$ cat config.mk
export PLATFORM = ihp-sg13g2
export DESIGN_NAME = axi_slave_responder
export DESIGN_NICKNAME = d
export VERILOG_FILES = /design/src/rtl/axi_slave_responder.sv
export SDC_FILE = /design/constraint.sdc
export NUM_CORES = 1
export LEC_CHECK = 0
export BUFFER_PORTS_ARGS = -buffer_cell sg13g2_buf_2
export CAP_MARGIN = 10
export CORE_ASPECT_RATIO = 0.6
export CORE_UTILIZATION = 36
export CTS_CLUSTER_SIZE = 7
export DETAILED_ROUTE_END_ITERATION = 10
export HOLD_SLACK_MARGIN = 0.05
export PLACE_DENSITY = 0.63
export REMOVE_ABC_BUFFERS = 1
export SYNTH_ARGS = -nofsm -noshare
export SYNTH_HDL_FRONTEND = slang
export SYNTH_SLANG_ARGS = --single-unit
$ cat constraint.sdc
create_clock -name clk -period 1.29 [get_ports clk]
set_input_delay 0.258 -clock clk [delete_from_list [all_inputs] [get_ports clk]]
set_output_delay 0.258 -clock clk [all_outputs]
set_load 0.05 [all_outputs]
$ cat src/rtl/axi_slave_responder.sv
// AXI slave responder: accepts single outstanding write/read bursts, answers with
// constant or address-derived read data, and counts completed transactions.
module axi_slave_responder #(
    parameter int                 DATA_W    = 32,
    parameter int                 ADDR_W    = 32,
    parameter int                 ID_W      = 4,
    parameter int                 READY_DLY = 0,
    parameter int                 RD_MODE   = 0,
    parameter logic [DATA_W-1:0]  RD_CONST  = DATA_W'(32'h12345678),
    parameter logic [ADDR_W-1:0]  ERR_BASE  = '1
) (
    input  logic              clk,
    input  logic              rst,
    input  logic [ID_W-1:0]   s_axi_awid,
    input  logic [ADDR_W-1:0] s_axi_awaddr,
    input  logic [7:0]        s_axi_awlen,
    input  logic              s_axi_awvalid,
    output logic              s_axi_awready,
    input  logic [DATA_W-1:0] s_axi_wdata,
    input  logic              s_axi_wlast,
    input  logic              s_axi_wvalid,
    output logic              s_axi_wready,
    output logic [ID_W-1:0]   s_axi_bid,
    output logic [1:0]        s_axi_bresp,
    output logic              s_axi_bvalid,
    input  logic              s_axi_bready,
    input  logic [ID_W-1:0]   s_axi_arid,
    input  logic [ADDR_W-1:0] s_axi_araddr,
    input  logic [7:0]        s_axi_arlen,
    input  logic              s_axi_arvalid,
    output logic              s_axi_arready,
    output logic [ID_W-1:0]   s_axi_rid,
    output logic [DATA_W-1:0] s_axi_rdata,
    output logic [1:0]        s_axi_rresp,
    output logic              s_axi_rlast,
    output logic              s_axi_rvalid,
    input  logic              s_axi_rready,
    output logic [15:0]       wr_cnt,
    output logic [15:0]       rd_cnt
);

    localparam int          BYTES    = DATA_W / 8;
    localparam logic [3:0]  DLY_LAST = (READY_DLY > 0) ? 4'(READY_DLY - 1) : 4'd0;
    localparam int          CPW      = (ADDR_W < DATA_W) ? ADDR_W : DATA_W;
    localparam logic [1:0]  RESP_OK  = 2'b00;
    localparam logic [1:0]  RESP_ERR = 2'b10;

    typedef enum logic [1:0] {W_IDLE, W_DLY, W_DATA, W_RESP} w_state_t;
    typedef enum logic [1:0] {R_IDLE, R_DLY, R_DATA}         r_state_t;

    w_state_t          r_wstate, w_wstate_nxt;
    r_state_t          r_rstate, w_rstate_nxt;
    logic              r_rst_q;
    logic [3:0]        r_wdly, r_rdly;
    logic [8:0]        r_wbeat;
    logic [7:0]        r_rbeat;
    logic [ID_W-1:0]   r_awid, r_arid;
    logic [ADDR_W-1:0] r_awaddr, r_raddr;
    logic [7:0]        r_awlen, r_arlen;
    logic              r_rerr;
    logic [1:0]        r_bresp;
    logic [15:0]       r_wr_cnt, r_rd_cnt;

    logic              w_hold, w_berr;
    logic              w_awready, w_wready, w_bvalid;
    logic              w_arready, w_rvalid, w_rlast;
    logic              w_aw_hs, w_w_hs, w_b_hs, w_ar_hs, w_r_hs;
    logic [DATA_W-1:0] w_addr_ext;
    logic              w_unused_wdata;

    // Handshakes stay blocked for the cycle after reset as well as during it.
    assign w_hold  = rst | r_rst_q;
    assign w_aw_hs = s_axi_awvalid & w_awready;
    assign w_w_hs  = s_axi_wvalid & w_wready;
    assign w_b_hs  = w_bvalid & s_axi_bready;
    assign w_ar_hs = s_axi_arvalid & w_arready;
    assign w_r_hs  = w_rvalid & s_axi_rready;
    assign w_berr  = ((r_wbeat + 9'd1) != ({1'b0, r_awlen} + 9'd1)) || (r_awaddr >= ERR_BASE);
    assign w_unused_wdata = ^s_axi_wdata;

    // NOTE: sequential state uses non-blocking assignments so every register
    // samples the pre-edge values of its neighbours.
    always_ff @(posedge clk) begin
        r_rst_q <= rst;
        if (rst) begin
            r_wstate <= W_IDLE;
            r_wdly   <= 4'd0;
            r_wbeat  <= 9'd0;
            r_bresp  <= RESP_OK;
            r_wr_cnt <= 16'd0;
        end else begin
            r_wstate <= w_wstate_nxt;
            r_wdly   <= (r_wstate == W_DLY) ? r_wdly + 4'd1 : 4'd0;
            if (w_aw_hs)
                r_wbeat <= 9'd0;
            else if (w_w_hs)
                r_wbeat <= r_wbeat + 9'd1;
            if (w_w_hs && s_axi_wlast)
                r_bresp <= w_berr ? RESP_ERR : RESP_OK;
            if (w_b_hs && (r_wr_cnt != 16'hFFFF))
                r_wr_cnt <= r_wr_cnt + 16'd1;
        end
    end

    // NOTE: payload registers are not reset; they are only observed while a
    // valid signal from the reset-cleared FSM qualifies them.
    always_ff @(posedge clk) begin
        if (w_aw_hs) begin
            r_awid   <= s_axi_awid;
            r_awaddr <= s_axi_awaddr;
            r_awlen  <= s_axi_awlen;
        end
        if (w_ar_hs) begin
            r_arid  <= s_axi_arid;
            r_arlen <= s_axi_arlen;
            r_rerr  <= (s_axi_araddr >= ERR_BASE);
            r_raddr <= s_axi_araddr;
        end else if (w_r_hs) begin
            r_raddr <= r_raddr + ADDR_W'(BYTES);
        end
    end

    // NOTE: every combinational output gets a default first, so no path can
    // leave it unassigned and infer a latch.
    always_comb begin
        w_wstate_nxt = r_wstate;
        case (r_wstate)
            W_IDLE: if (s_axi_awvalid && !w_hold)
                        w_wstate_nxt = (READY_DLY == 0) ? W_DATA : W_DLY;
            W_DLY:  if (r_wdly == DLY_LAST)
                        w_wstate_nxt = s_axi_awvalid ? W_DATA : W_IDLE;
            W_DATA: if (w_w_hs && s_axi_wlast) w_wstate_nxt = W_RESP;
            W_RESP: if (w_b_hs) w_wstate_nxt = W_IDLE;
            default: w_wstate_nxt = W_IDLE;
        endcase
    end

    always_comb begin
        w_awready = 1'b0;
        w_wready  = 1'b0;
        w_bvalid  = 1'b0;
        if (!w_hold) begin
            case (r_wstate)
                W_IDLE:  w_awready = (READY_DLY == 0) && s_axi_awvalid;
                W_DLY:   w_awready = (r_wdly == DLY_LAST);
                W_DATA:  w_wready  = 1'b1;
                W_RESP:  w_bvalid  = 1'b1;
                default: w_awready = 1'b0;
            endcase
        end
    end

    always_ff @(posedge clk) begin
        if (rst) begin
            r_rstate <= R_IDLE;
            r_rdly   <= 4'd0;
            r_rbeat  <= 8'd0;
            r_rd_cnt <= 16'd0;
        end else begin
            r_rstate <= w_rstate_nxt;
            r_rdly   <= (r_rstate == R_DLY) ? r_rdly + 4'd1 : 4'd0;
            if (w_ar_hs)
                r_rbeat <= 8'd0;
            else if (w_r_hs)
                r_rbeat <= r_rbeat + 8'd1;
            if (w_r_hs && w_rlast && (r_rd_cnt != 16'hFFFF))
                r_rd_cnt <= r_rd_cnt + 16'd1;
        end
    end

    always_comb begin
        w_rstate_nxt = r_rstate;
        case (r_rstate)
            R_IDLE: if (s_axi_arvalid && !w_hold)
                        w_rstate_nxt = (READY_DLY == 0) ? R_DATA : R_DLY;
            R_DLY:  if (r_rdly == DLY_LAST)
                        w_rstate_nxt = s_axi_arvalid ? R_DATA : R_IDLE;
            R_DATA: if (w_r_hs && w_rlast) w_rstate_nxt = R_IDLE;
            default: w_rstate_nxt = R_IDLE;
        endcase
    end

    always_comb begin
        w_arready = 1'b0;
        w_rvalid  = 1'b0;
        if (!w_hold) begin
            case (r_rstate)
                R_IDLE:  w_arready = (READY_DLY == 0) && s_axi_arvalid;
                R_DLY:   w_arready = (r_rdly == DLY_LAST);
                R_DATA:  w_rvalid  = 1'b1;
                default: w_arready = 1'b0;
            endcase
        end
        w_rlast = w_rvalid && (r_rbeat == r_arlen);
    end

    always_comb begin
        w_addr_ext          = '0;
        w_addr_ext[CPW-1:0] = r_raddr[CPW-1:0];
    end

    assign s_axi_awready = w_awready;
    assign s_axi_wready  = w_wready;
    assign s_axi_bvalid  = w_bvalid;
    assign s_axi_bid     = r_awid;
    assign s_axi_bresp   = w_bvalid ? r_bresp : RESP_OK;
    assign s_axi_arready = w_arready;
    assign s_axi_rvalid  = w_rvalid;
    assign s_axi_rlast   = w_rlast;
    assign s_axi_rid     = r_arid;
    assign s_axi_rresp   = (w_rvalid && r_rerr) ? RESP_ERR : RESP_OK;
    assign s_axi_rdata   = (RD_MODE == 1) ? w_addr_ext : RD_CONST;
    assign wr_cnt        = r_wr_cnt;
    assign rd_cnt        = r_rd_cnt;

endmodule
==> impl_summary.txt, run 1 <==
----------------------------------------------------
[Status]
  Run status ... finished, violations left
  Violations in the final reports ... max-fanout violations, negative setup slack

[Logic synthesis]
  Synthesized instance count ... 555
  Synthesized flop and latch total ... 115
  Top-area cell type share of the netlist area ... 53.8%
  Post-synthesis sequential area ratio ... 53.8%
  Count of different cell masters after synthesis ... 34
  Mean cell area of the mapped netlist ... 18.9 um^2
  Count of synthesis-stage warnings from yosys ... 1
  Main area contributors after synthesis ... dfrbpq_1 (54%), mux2_1 (9.7%), xnor2_1 (4.6%)
  Post-Syn Area ... 10,500 um^2
  Library cell occupying the most area in the post-synthesis netlist ... dfrbpq_1
  Predominant post-synthesis flop cell ... dfrbpq_1

[Worst setup path]
  Startpoint type of the worst setup path ... register
  Crit path capture type ... output port
  R2R Path Start ... r_arlen[6]
  Setup slack of the most critical reg-to-reg path ... -0.03 ns
  Path type of the worst setup path ... register to output port
  Maximum fanout encountered on the critical timing path ... 2
  Critical path launch point ... r_arlen[6]
  Capture point of the worst reg-to-reg path ... rd_cnt[7]
  End of the critical path ... s_axi_rlast
  Worst Reg2Reg Path Length in Cells ... 9
  Required time of the critical path ... 1.03 ns
  Signal arrival time at the worst endpoint ... 1.12 ns

[Floorplanning]
  Die Width ... 255 um
  Rows ... 34
  Overall die area ... 42,600 um^2
  Number of well taps ... 0
  Core area ... 28,300 um^2
  # IOs ... 210
  Die Y ... 167 um
  Effective utilization at floorplan ... 37.0%

[STA]
  Slew of the pin with the lowest slew margin ... 0.216 ns
  Final hold vios ... 0
  Final setup slack of the worst path ... -0.0846 ns
  Setup repair after global routing missed its margin ... true
  Achievable Freq ... 727 MHz
  Post-Route Skew ... 0.00587 ns
  Slew Viols, Final ... 0
  Number of max-fanout violations in the final report ... 1
  Period utilisation layout ... 107%
  # setup viols final ... 7
  Clock period minus final worst setup slack ... 1.37 ns
  Worst slew slack as a fraction of its limit ... 91.4%

[Drt]
  Detailed Routing Iterations Pass 1 ... 4
  Routed vias ... 4,578
  Antenna violation net count after detailed routing ... 0
  Sum of routed wire length over all layers ... 21.5 mm
  Number of DRC violations after detailed routing ... 0
  First-iteration detailed-routing DRC count ... 159
  Routed WL per cell ... 22.5 um
  Via density ... 4.79

[Placed design]
  Final RePlAce weighted congestion ... 0.484
  HPWL after detailed placement ... 16.8 mm
  Placed cell area ... 13,000 um^2
  Input/output buffers ... 143

[Global routing]
  First-pass GRT wire length ... 32.9 mm
  Number of antenna violations at the first check in global routing ... 0
  Total global routing overflow ... 0
  Maximum number of pins on one net before global-route repair ... 17
  Overall routing resource usage ... 6.62%
  Number of global-route vias before repair ... 4,994

[Layout]
  Net count of the finished layout ... 1,072
  Share of post-route cells with drive strength above 1 ... 27.7%
  Post-layout util ... 53.3%
  Final non-filler cell area ... 15,100 um^2
  Signed area change from the synthesized netlist to the final layout ... 44.0%
  Diode count ... 0

[Clock tree]
  Inserted Clock Buffers ... 49
  Maximum root-to-sink buffer count ... 3
  Clock slew at reported path FFs ... 0.02 ns
  Clock network latency to the later pin of the worst-skew pair ... 0.36 ns
  Clock tree from TritonCTS ... done
  H-Tree Level Count ... 5
  Buffer cell driving the clock tree root ... buf_8
  Clock sinks ... 115

[Power and ir drop]
  Power per Cell Area ... 759 nW/um^2
  Static leakage ... 0.920 uW
  Maximum ir drop on the vdd rail ... 0.0124 V

[Job]
  Max-Cap Viols ... 0

[Hold path]
  Worst hold stages ... 2
  Worst min path class ... input pin to register

----------------------------------------------------
==> cell families after synthesis <==
logic type | count (synthesis) | synth area share (%)
simple gates | 215 | 19.0
flops | 115 | 53.8
buf+inv | 77 | 5.76
xor+xnor | 65 | 9.02
mux | 56 | 9.71
compound gates | 25 | 2.58
other cells | 2 | 0.139
==> cell usage in the layout, fill, tap and decap left out, types with 5 or more instances in the layout <==
cell type and instances:
nor4_2 7, a21oi_1 12, mux2_1 56, buf_8 44, buf_1 80, nor2_1 58, buf_2 153, and2_1 9
xnor2_1 33, dfrbpq_2 13, tielo 21, and3_1 10, nand4_1 32, nor2_2 9, a221oi_1 7, nor3_1 5
tiehi 128, xor2_1 32, nor2b_1 7, inv_1 29, buf_4 6, nand3_1 16, nor4_1 7, nand2_1 29
nor3_2 6, dfrbpq_1 102, buf_16 16
==> registers in the layout, summed over array words and instances (netlist names) <==
signal	count
r_wstate	2
r_rstate	1
r_awaddr	32
r_wbeat	9
rd_cnt	16
r_rst_q	1
s_axi_bid	4
r_rerr	1
s_axi_rid	4
wr_cnt	16
r_rbeat	8
r_wdly	4
r_awlen	8
r_bresp	1
r_arlen	8
==> repair_timing <==
item	4_1_cts	5_1_grt
endpoints found under the setup margin	16	46
pin swaps	16	22
hold buffers	0	0
gates resized for setup	38	29
setup buffers	14	13
gates cloned	0	0
==> power by group <==
part	internal, uW	switching, uW	total [uW]
sequential	5280	129	5410
clock	3700	1450	5150
combinational	409	467	876
total	9390	2040	11400
==> cell usage after synthesis, types with 2 or more instances <==
cell / number
a21oi_1: 12
a221oi_1: 7
and2_1: 12
and3_1: 11
and4_1: 5
buf_1: 44
buf_2: 11
buf_8: 3
dfrbpq_1: 115
inv_1: 18
mux2_1: 56
nand2_1: 30
nand2b_1: 2
nand3_1: 16
nand4_1: 32
nor2_1: 65
nor2_2: 2
nor2b_1: 7
nor3_1: 10
nor4_1: 11
nor4_2: 3
o21ai_1: 4
or2_1: 4
or3_1: 2
xnor2_1: 33
xor2_1: 32
==> final cells by class <==
class / count / area [um^2]
Clock buffer: 49 / 1500
Timing Repair Buffer: 250 / 2320
Clock inverter: 13 / 70.8
Tie cell: 149 / 1080
Fill cell: 1597 / 13200
Sequential cell: 115 / 5660
Inverter: 18 / 102
Multi-Input combinational cell: 361 / 4340
==> critical path, cell delays in order (launching register included) <==
cell and delay [ns]:
dfrbpq_2 0.19, xnor2_1 0.09, nand4_1 0.12, buf_2 0.11, nor3_2 0.13, buf_8 0.12
==> per-stage QoR <==
| stage | worst slack (ns) | setup TNS, ns | hold slack (ns) | cells | power, uW |
|---|---|---|---|---|---|
| final | -0.0846 | -0.252 | 0.0885 | 955 | 11400 |
| after global routing | -0.176 | -2.59 | 0.0557 | 955 | 11800 |
| after CTS | -0.120 | -0.328 | 0.0615 | 945 | 11500 |
| after detailed placement | -0.0897 | -3.64 | 0.283 | 871 | 6290 |
| after global placement | -0.0791 | -2.98 | 0.281 | 871 | 6280 |
| after floorplan | -0.886 | -40.24 | 0.261 | 643 | 5990 |
==> routing by layer <==
metal | up-vias | routed length, um | track usage, %
Metal4 | 0 | 104 | 0.0102
Metal3 | 21 | 9450 | 11.0
Metal1 | 2607 | - | -
Metal2 | 1950 | 11900 | 16.0
Metal5 | - | 0 | 0
==> how the worst min path moves through the flow <==
stage | startpoint | to
detailed placement | r_rerr | r_rerr
floorplan | r_rerr | r_rerr
CTS | s_axi_awaddr[13] | r_awaddr[13]
finish | s_axi_awlen[4] | r_awlen[4]
global placement | r_rerr | r_rerr
global route | s_axi_awaddr[13] | r_awaddr[13]
(Power assumes the default switching activity.)
==> inputs of run 2 (changes only) <==
--- a/config.mk
+++ b/config.mk
@@ -5,6 +5,7 @@
 export SDC_FILE = /design/constraint.sdc
 export NUM_CORES = 1
 export LEC_CHECK = 0
+export ABC_AREA = 1
 export BUFFER_PORTS_ARGS = -buffer_cell sg13g2_buf_2
 export CAP_MARGIN = 10
 export CORE_ASPECT_RATIO = 0.6
==> run 2 against run 1 <==
Net effect:
- the run still ends with max-fanout violations, negative setup slack unresolved
- clock skew is 0.00054 ns higher
- register-to-register slack worse by 0.22 ns
- hold slack worse by 0.022 ns
- sequential share of layout area is 4.1 points lower
- power is 1.5% higher
- maximum frequency is 11% lower
- via count is 20% higher
- critical path depth is 10 higher
- first-iteration DRC count is 19% higher
- wire length is 16% higher
- synthesized cell count is 21% higher
- setup slack worse by 0.16 ns
- critical path type is now register to register
- largest cell class unchanged
==> impl_summary.txt, run 2 <==
----------------------------------------------------
[Power and ir drop]
  Net switching share of the total power ... 18.6%
  Total power ... 11,600 uW
  Clock Power Share ... 44.7%
  Share of power burned in registers ... 46.7%
  Comb power frac ... 8.6%
  Maximum ir drop on the vdd rail ... 0.0177 V
  Psw ... 2160 uW
  Static leakage ... 0.851 uW
  Internal power ... 9450 uW
  Power per Cell Area ... 686 nW/um^2

[Logic synthesis]
  Post-synthesis share of cell area spent on and, or, nand and nor gates ... 21.5%
  Count of synthesis-stage warnings from yosys ... 1
  Share of synthesized area spent on multiplexers ... 5.75%
  Count of different cell masters after synthesis ... 29
  Synthesized flop and latch total ... 115
  Combinational family with the most area after synthesis ... simple AND/OR/NAND/NOR gates
  Post-Syn Area ... 10,700 um^2
  Library cell occupying the most area in the post-synthesis netlist ... dfrbpq_1
  Predominant post-synthesis flop cell ... dfrbpq_1
  Leading post-synthesis cells by instance count ... dfrbpq_1 (115), nand2_1 (103), inv_1 (70), nor2_1 (54), buf_1 (49)
  Post-synthesis share of cell area spent on xor and xnor gates ... 5.82%
  Post-synthesis sequential area ratio ... 52.5%
  Mean cell area of the mapped netlist ... 16.0 um^2
  Synthesized instance count ... 670
  Top-count cell post-synth ... dfrbpq_1
  Synthesized-area fraction occupied by ao, oa, aoi and oai cells ... 6.34%
  Main area contributors after synthesis ... dfrbpq_1 (53%), nand2_1 (7.0%), mux2_1 (5.8%)
  Top-area cell type share of the netlist area ... 52.5%

[Drt]
  Metal3 Wirelength ... 11.0 mm
  Via density ... 4.65
  First-iteration detailed-routing DRC count ... 190
  Detailed Routing Iterations Pass 1 ... 4
  Number of DRC violations after detailed routing ... 0
  Antenna violation net count after detailed routing ... 0
  Sum of routed wire length over all layers ... 24.9 mm
  Routed vias ... 5,500
  Routed WL per cell ... 21.0 um
  Metal4 WL post-DR ... 376 um
  Wl on Metal2 ... 13.5 mm

[Global routing]
  Number of global-route vias before repair ... 6,043
  Total global routing overflow ... 0
  Maximum number of pins on one net before global-route repair ... 17
  First-pass GRT wire length ... 39.2 mm
  Overall routing resource usage ... 7.69%
  Number of antenna violations at the first check in global routing ... 0

[Layout]
  Top library cells by usage in the layout, fill and taps aside ... buf_2 (160), buf_1 (148), tiehi (128)
  Non-Filler Instances ... 1,184
  Signed area change from the synthesized netlist to the final layout ... 57.8%
  Largest Register ... r_awaddr
  Net count of the finished layout ... 1,301
  Most common library cell in the layout ignoring fill and taps ... buf_2
  Share of post-route cells with drive strength above 1 ... 30.6%
  Number of flip-flops in the largest register ... 32
  Diode count ... 0

[STA]
  Number of max-fanout violations in the final report ... 1
  Period utilisation layout ... 119%
  Worst Hold Margin ... 0.0660 ns
  Achievable Freq ... 650 MHz
  Total negative slack ... -7.21 ns
  # setup viols final ... 38
  Slew Viols, Final ... 0
  Worst slew slack as a fraction of its limit ... 90.7%
  Final setup slack of the worst path ... -0.249 ns
  Setup repair after global routing missed its margin ... true
  Clock period minus final worst setup slack ... 1.54 ns
  Final hold vios ... 0
  Post-Route Skew ... 0.00641 ns
  Slew of the pin with the lowest slew margin ... 0.233 ns

[Floorplanning]
  Effective utilization at floorplan ... 37.5%
  Die Y ... 169 um
  # IOs ... 210
  Number of well taps ... 0
  Die Width ... 258 um
  Rows ... 34
  Core area ... 28,600 um^2
  Overall die area ... 43,500 um^2

[Worst setup path]
  Required time of the critical path ... 1.52 ns
  Crit path capture type ... register
  Maximum fanout encountered on the critical timing path ... 2
  Signal arrival time at the worst endpoint ... 1.77 ns
  Path type of the worst setup path ... register to register
  Startpoint type of the worst setup path ... register

[Placed design]
  Worst setup timing slack at the placement stage ... -0.443 ns
  Cell total after placement ... 1,031
  Input/output buffers ... 143
  Final RePlAce weighted congestion ... 0.522
  HPWL after detailed placement ... 18.0 mm

[Status]
  Violations in the final reports ... max-fanout violations, negative setup slack
  Run status ... finished, violations left

[Clock tree]
  Clock tree from TritonCTS ... done
  Clock network latency to the later pin of the worst-skew pair ... 0.36 ns
  Inserted Clock Buffers ... 49
  Clock sinks ... 115
  Maximum root-to-sink buffer count ... 3
  Buffer cell driving the clock tree root ... buf_8
  H-Tree Level Count ... 5
  Clock slew at reported path FFs ... 0.02 ns

[Hold path]
  Worst min path class ... input pin to register

[Job]
  Max-Cap Viols ... 0

----------------------------------------------------
==> run 2: cell count changes after synthesis, sizes merged, moves of 9 or more <==
cell	before	now
xor2	32	7
o21ai	4	39
nand3	16	26
nor2b	7	19
and3	11	2
mux2	56	34
nand4	32	18
nor3	11	25
nand2	30	107
inv	18	72
a21oi	12	32
nor2	67	54
==> run 2: cell type report <==
cell class | instances | area (um^2)
Clock buffer | 49 | 1500
Clock inverter | 13 | 70.8
Fill cell | 1518 | 11600
Inverter | 72 | 430
Multi-Input combinational cell | 426 | 4620
Sequential cell | 115 | 5650
Tie cell | 149 | 1080
Timing Repair Buffer | 360 | 3570
==> run 2: power by group through the flow <==
stage               Sequential (uW)  Combinational, uW  Clock, uW
finish                         5420               1000       5190
global route                   5450               1100       5480
CTS                            5420                974       5260
detailed placement             5450                898          0
global placement               5440                886          0
floorplan                      5500                531          0
==> run 2: logic make-up (layout without fill, tap and decap cells) <==
kind of cell           count (synthesis)  in the layout
AO/OA/AOI/OAI                         74             74
multiplexers                          34             34
buffers and inverters                127            494
AND/OR/NAND/NOR                      275            275
other                                  2            149
XOR/XNOR                              43             43
flip-flops                           115            115
==> run 2: per-stage QoR <==
stage                     util [%]  area (um^2)
after floorplan                  -        11300
after global placement        48.0        13700
after detailed placement      48.0        13700
after CTS                     58.1        16600
after global routing          59.3        16900
final                         59.3        16900
==> run 2: critical path, stage by stage, from the launching register on <==
cell,delay [ns]
dfrbpq_2,0.18
nand2_2,0.06
nor2_2,0.08
nand2_2,0.05
nor2b_2,0.07
nand2_2,0.06
nor2b_2,0.07
nand2_2,0.06
nor2_2,0.06
nand3_1,0.10
nor2b_1,0.11
buf_2,0.11
buf_1,0.08
xor2_1,0.11
nand3_1,0.11
a21oi_2,0.09
==> run 2: per-layer routing <==
layer | part of all wire, % | track usage (%) | vias up
Metal4 | 1.5 | 0.130 | 2
Metal5 | 0.032 | 0 | -
Metal3 | 44 | 13.0 | 62
Metal1 | - | - | 3122
Metal2 | 54 | 18.1 | 2314
==> run 2: worst paths after layout <==
kind                                     start      endpoint  slack, ns  cells after the start
worst min-delay path            s_axi_awlen[6]    r_awlen[6]       0.07                      3
worst max register to register       wr_cnt[0]    wr_cnt[12]      -0.25                     15
worst max-delay path                 wr_cnt[0]    wr_cnt[12]      -0.25                     15
worst min register to register    r_awaddr[29]  r_awaddr[29]       0.30                      2
==> run 2: what timing repair did <==
action	CTS	global route
pin swaps	23	34
setup endpoints to repair	54	65
setup buffers	101	17
resized for setup	97	73
hold endpoints to repair	22	0
hold buffers	22	0
==> inputs of run 3 (changes only) <==
--- a/config.mk
+++ b/config.mk
@@ -15,6 +15,7 @@
 export HOLD_SLACK_MARGIN = 0.05
 export PLACE_DENSITY = 0.63
 export REMOVE_ABC_BUFFERS = 1
+export SKIP_CTS_REPAIR_TIMING = 1
 export SYNTH_ARGS = -nofsm -noshare
 export SYNTH_HDL_FRONTEND = slang
 export SYNTH_SLANG_ARGS = --single-unit
==> run 3 against run 2 <==
Net effect:
- the flow still finishes with violations (max-fanout violations, negative setup slack)
- critical path type unchanged
- first-iteration DRC count increased by 6.3%
- clock-buffer cell count unchanged
- global-route usage decreased by 0.63 points
- core utilization decreased by 2.2 points
- maximum frequency decreased by 0.73%
- wire length decreased by 4.8%
- combinational power decreased by 4%
- critical path depth unchanged
- register-to-register slack about the same
==> impl_summary.txt, run 3 (synthesis gave the netlist of run 2 again) <==
----------------------------------------------------
[Status]
  Run status ... finished, violations left
  Violations in the final reports ... max-fanout violations, negative setup slack

[Layout]
  Signed area change from the synthesized netlist to the final layout ... 51.9%
  Number of flip-flops in the largest register ... 32
  Top library cells by usage in the layout, fill and taps aside ... buf_2 (156), buf_1 (130), tiehi (128)
  Share of post-route cells with drive strength above 1 ... 28.3%
  Most common library cell in the layout ignoring fill and taps ... buf_2
  Largest Register ... r_awaddr
  Final non-filler cell area ... 16,300 um^2
  Diode count ... 0
  Non-Filler Instances ... 1,142
  Net count of the finished layout ... 1,259

[STA]
  Final setup slack of the worst path ... -0.260 ns
  Setup repair after global routing missed its margin ... true
  Period utilisation layout ... 120%
  Final hold vios ... 0
  Worst Hold Margin ... 0.0663 ns
  Total negative slack ... -7.53 ns
  Slew of the pin with the lowest slew margin ... 0.276 ns
  Achievable Freq ... 645 MHz
  Post-Route Skew ... 0.00643 ns
  Slew Viols, Final ... 0
  Number of max-fanout violations in the final report ... 1
  Worst slew slack as a fraction of its limit ... 89.0%
  Clock period minus final worst setup slack ... 1.55 ns
  # setup viols final ... 39

[Worst setup path]
  Signal arrival time at the worst endpoint ... 1.78 ns
  Maximum fanout encountered on the critical timing path ... 7
  Cells along the critical path ... nand2_2 > nor2_2 > nand2_2 > nor2b_2 > nand2_2 > nor2b_2 > nand2_2 > nor2_2 > nand3_1 > nor2b_2 > nand4_1 > buf_4 > nand2_2 > xnor2_1 > nor2_1
  Crit path top cell by count ... nand2_2
  Maximum cell stage delay along the critical path ... 0.18 ns
  Capture point of the worst reg-to-reg path ... wr_cnt[0]
  Crit path capture type ... register
  R2R Path Start ... wr_cnt[1]
  Highest-delay cell along the critical path ... dfrbpq_2
  Instance count on the critical path ... 15
  Startpoint type of the worst setup path ... register
  Path type of the worst setup path ... register to register
  Worst Reg2Reg Path Length in Cells ... 15
  Required time of the critical path ... 1.52 ns
  Kind of cell adding the most delay to the critical path ... simple AND/OR/NAND/NOR gates
  Setup slack of the most critical reg-to-reg path ... -0.26 ns
  End of the critical path ... wr_cnt[0]
  Critical path launch point ... wr_cnt[1]
  Buffering stage count on the worst path with inverters included ... 1

[Drt]
  Antenna violation net count after detailed routing ... 0
  Routed vias ... 5,365
  Detailed Routing Iterations Pass 1 ... 4
  First-iteration detailed-routing DRC count ... 202
  Sum of routed wire length over all layers ... 23.7 mm
  Number of DRC violations after detailed routing ... 0
  Routed WL per cell ... 20.8 um
  Via density ... 4.70

[Clock tree]
  Clock sinks ... 115
  H-Tree Level Count ... 5
  Maximum root-to-sink buffer count ... 3
  Inserted Clock Buffers ... 49
  Clock slew at reported path FFs ... 0.02 ns
  Clock tree from TritonCTS ... done
  Clock network latency to the later pin of the worst-skew pair ... 0.36 ns
  Buffer cell driving the clock tree root ... buf_8

[Global routing]
  Overall routing resource usage ... 7.06%
  Maximum number of pins on one net before global-route repair ... 17
  Number of global-route vias before repair ... 5,641
  First-pass GRT wire length ... 35.8 mm
  Number of antenna violations at the first check in global routing ... 0
  Total global routing overflow ... 0

[Placed design]
  Placed cell area ... 13,700 um^2
  Input/output buffers ... 143
  Cell total after placement ... 1,031
  HPWL after detailed placement ... 18.0 mm
  Final RePlAce weighted congestion ... 0.522

[Power and ir drop]
  Power per Cell Area ... 709 nW/um^2
  Static leakage ... 0.874 uW
  Maximum ir drop on the vdd rail ... 0.0169 V
  Total power ... 11,600 uW

[Hold path]
  Worst min path class ... input pin to register

[Job]
  Max-Cap Viols ... 0

[Floorplanning]
  Overall die area ... 43,500 um^2
  Effective utilization at floorplan ... 37.5%
  Rows ... 34
  Die Y ... 169 um
  Number of well taps ... 0
  # IOs ... 210
  Die Width ... 258 um
  Core area ... 28,600 um^2

----------------------------------------------------
[run 3: changes by cell type in the layout (fill, tap and decap cells not counted), sizes merged]
| cell | before | now |
|---|---|---|
| buf | 387 | 360 |
| dlygate4sd3 | 22 | 7 |
[run 3: power breakdown]
| group | total [uW] | switching [uW] | internal [uW] |
|---|---|---|---|
| Combinational | 959 | 536 | 424 |
| Clock | 5180 | 1480 | 3700 |
| Sequential | 5410 | 121 | 5290 |
| Total | 11600 | 2140 | 9410 |
[run 3: area by class of cell]
| type | instances | area [um^2] |
|---|---|---|
| fillers | 1594 | 12300 |
| flip-flops and latches | 115 | 5650 |
| multi-input cells | 426 | 4510 |
| repair buffers | 318 | 3050 |
| clock buffers | 49 | 1500 |
| tie cells | 149 | 1080 |
| inverters | 72 | 425 |
| clock inverters | 13 | 70.8 |
[run 3: worst register-to-register path, stage delays in order (launching register included)]
cell	delay, ns
dfrbpq_2	0.18
nand2_2	0.06
nor2_2	0.07
nand2_2	0.05
nor2b_2	0.07
nand2_2	0.06
nor2b_2	0.07
nand2_2	0.07
nor2_2	0.06
nand3_1	0.11
nor2b_2	0.10
nand4_1	0.12
buf_4	0.13
nand2_2	0.11
xnor2_1	0.12
nor2_1	0.05
[run 3: per-stage QoR]
stage	setup WS, ns	utilization (%)
after detailed placement	-0.443	48.0
after CTS	-0.345	53.5
after global placement	-0.457	48.0
final	-0.260	57.0
after global routing	-0.394	57.0
after floorplan	-1.43	-
[run 3: how the worst min path moves through the flow]
| stage | slack, ns | to | start | cells past startpoint |
|---|---|---|---|---|
| floorplan | 0.25 | r_wdly[0] | r_wdly[0] | 1 |
| global placement | 0.26 | r_wdly[0] | r_wdly[0] | 1 |
| detailed placement | 0.27 | r_wdly[0] | r_wdly[0] | 1 |
| CTS | 0.03 | r_awaddr[29] | s_axi_awaddr[29] | 3 |
| global route | 0.05 | r_awlen[6] | s_axi_awlen[6] | 3 |
| finish | 0.07 | r_awlen[6] | s_axi_awlen[6] | 3 |
[run 3: per-layer routing]
layer | track usage, % | wire, um | up-vias | part of all wire, %
Metal3 | 12.5 | 10800 | 75 | 45
Metal5 | 0 | 6 | - | 0.025
Metal2 | 16.0 | 12600 | 2256 | 53
Metal4 | 0 | 355 | 2 | 1.5
Metal1 | - | - | 3032 | -
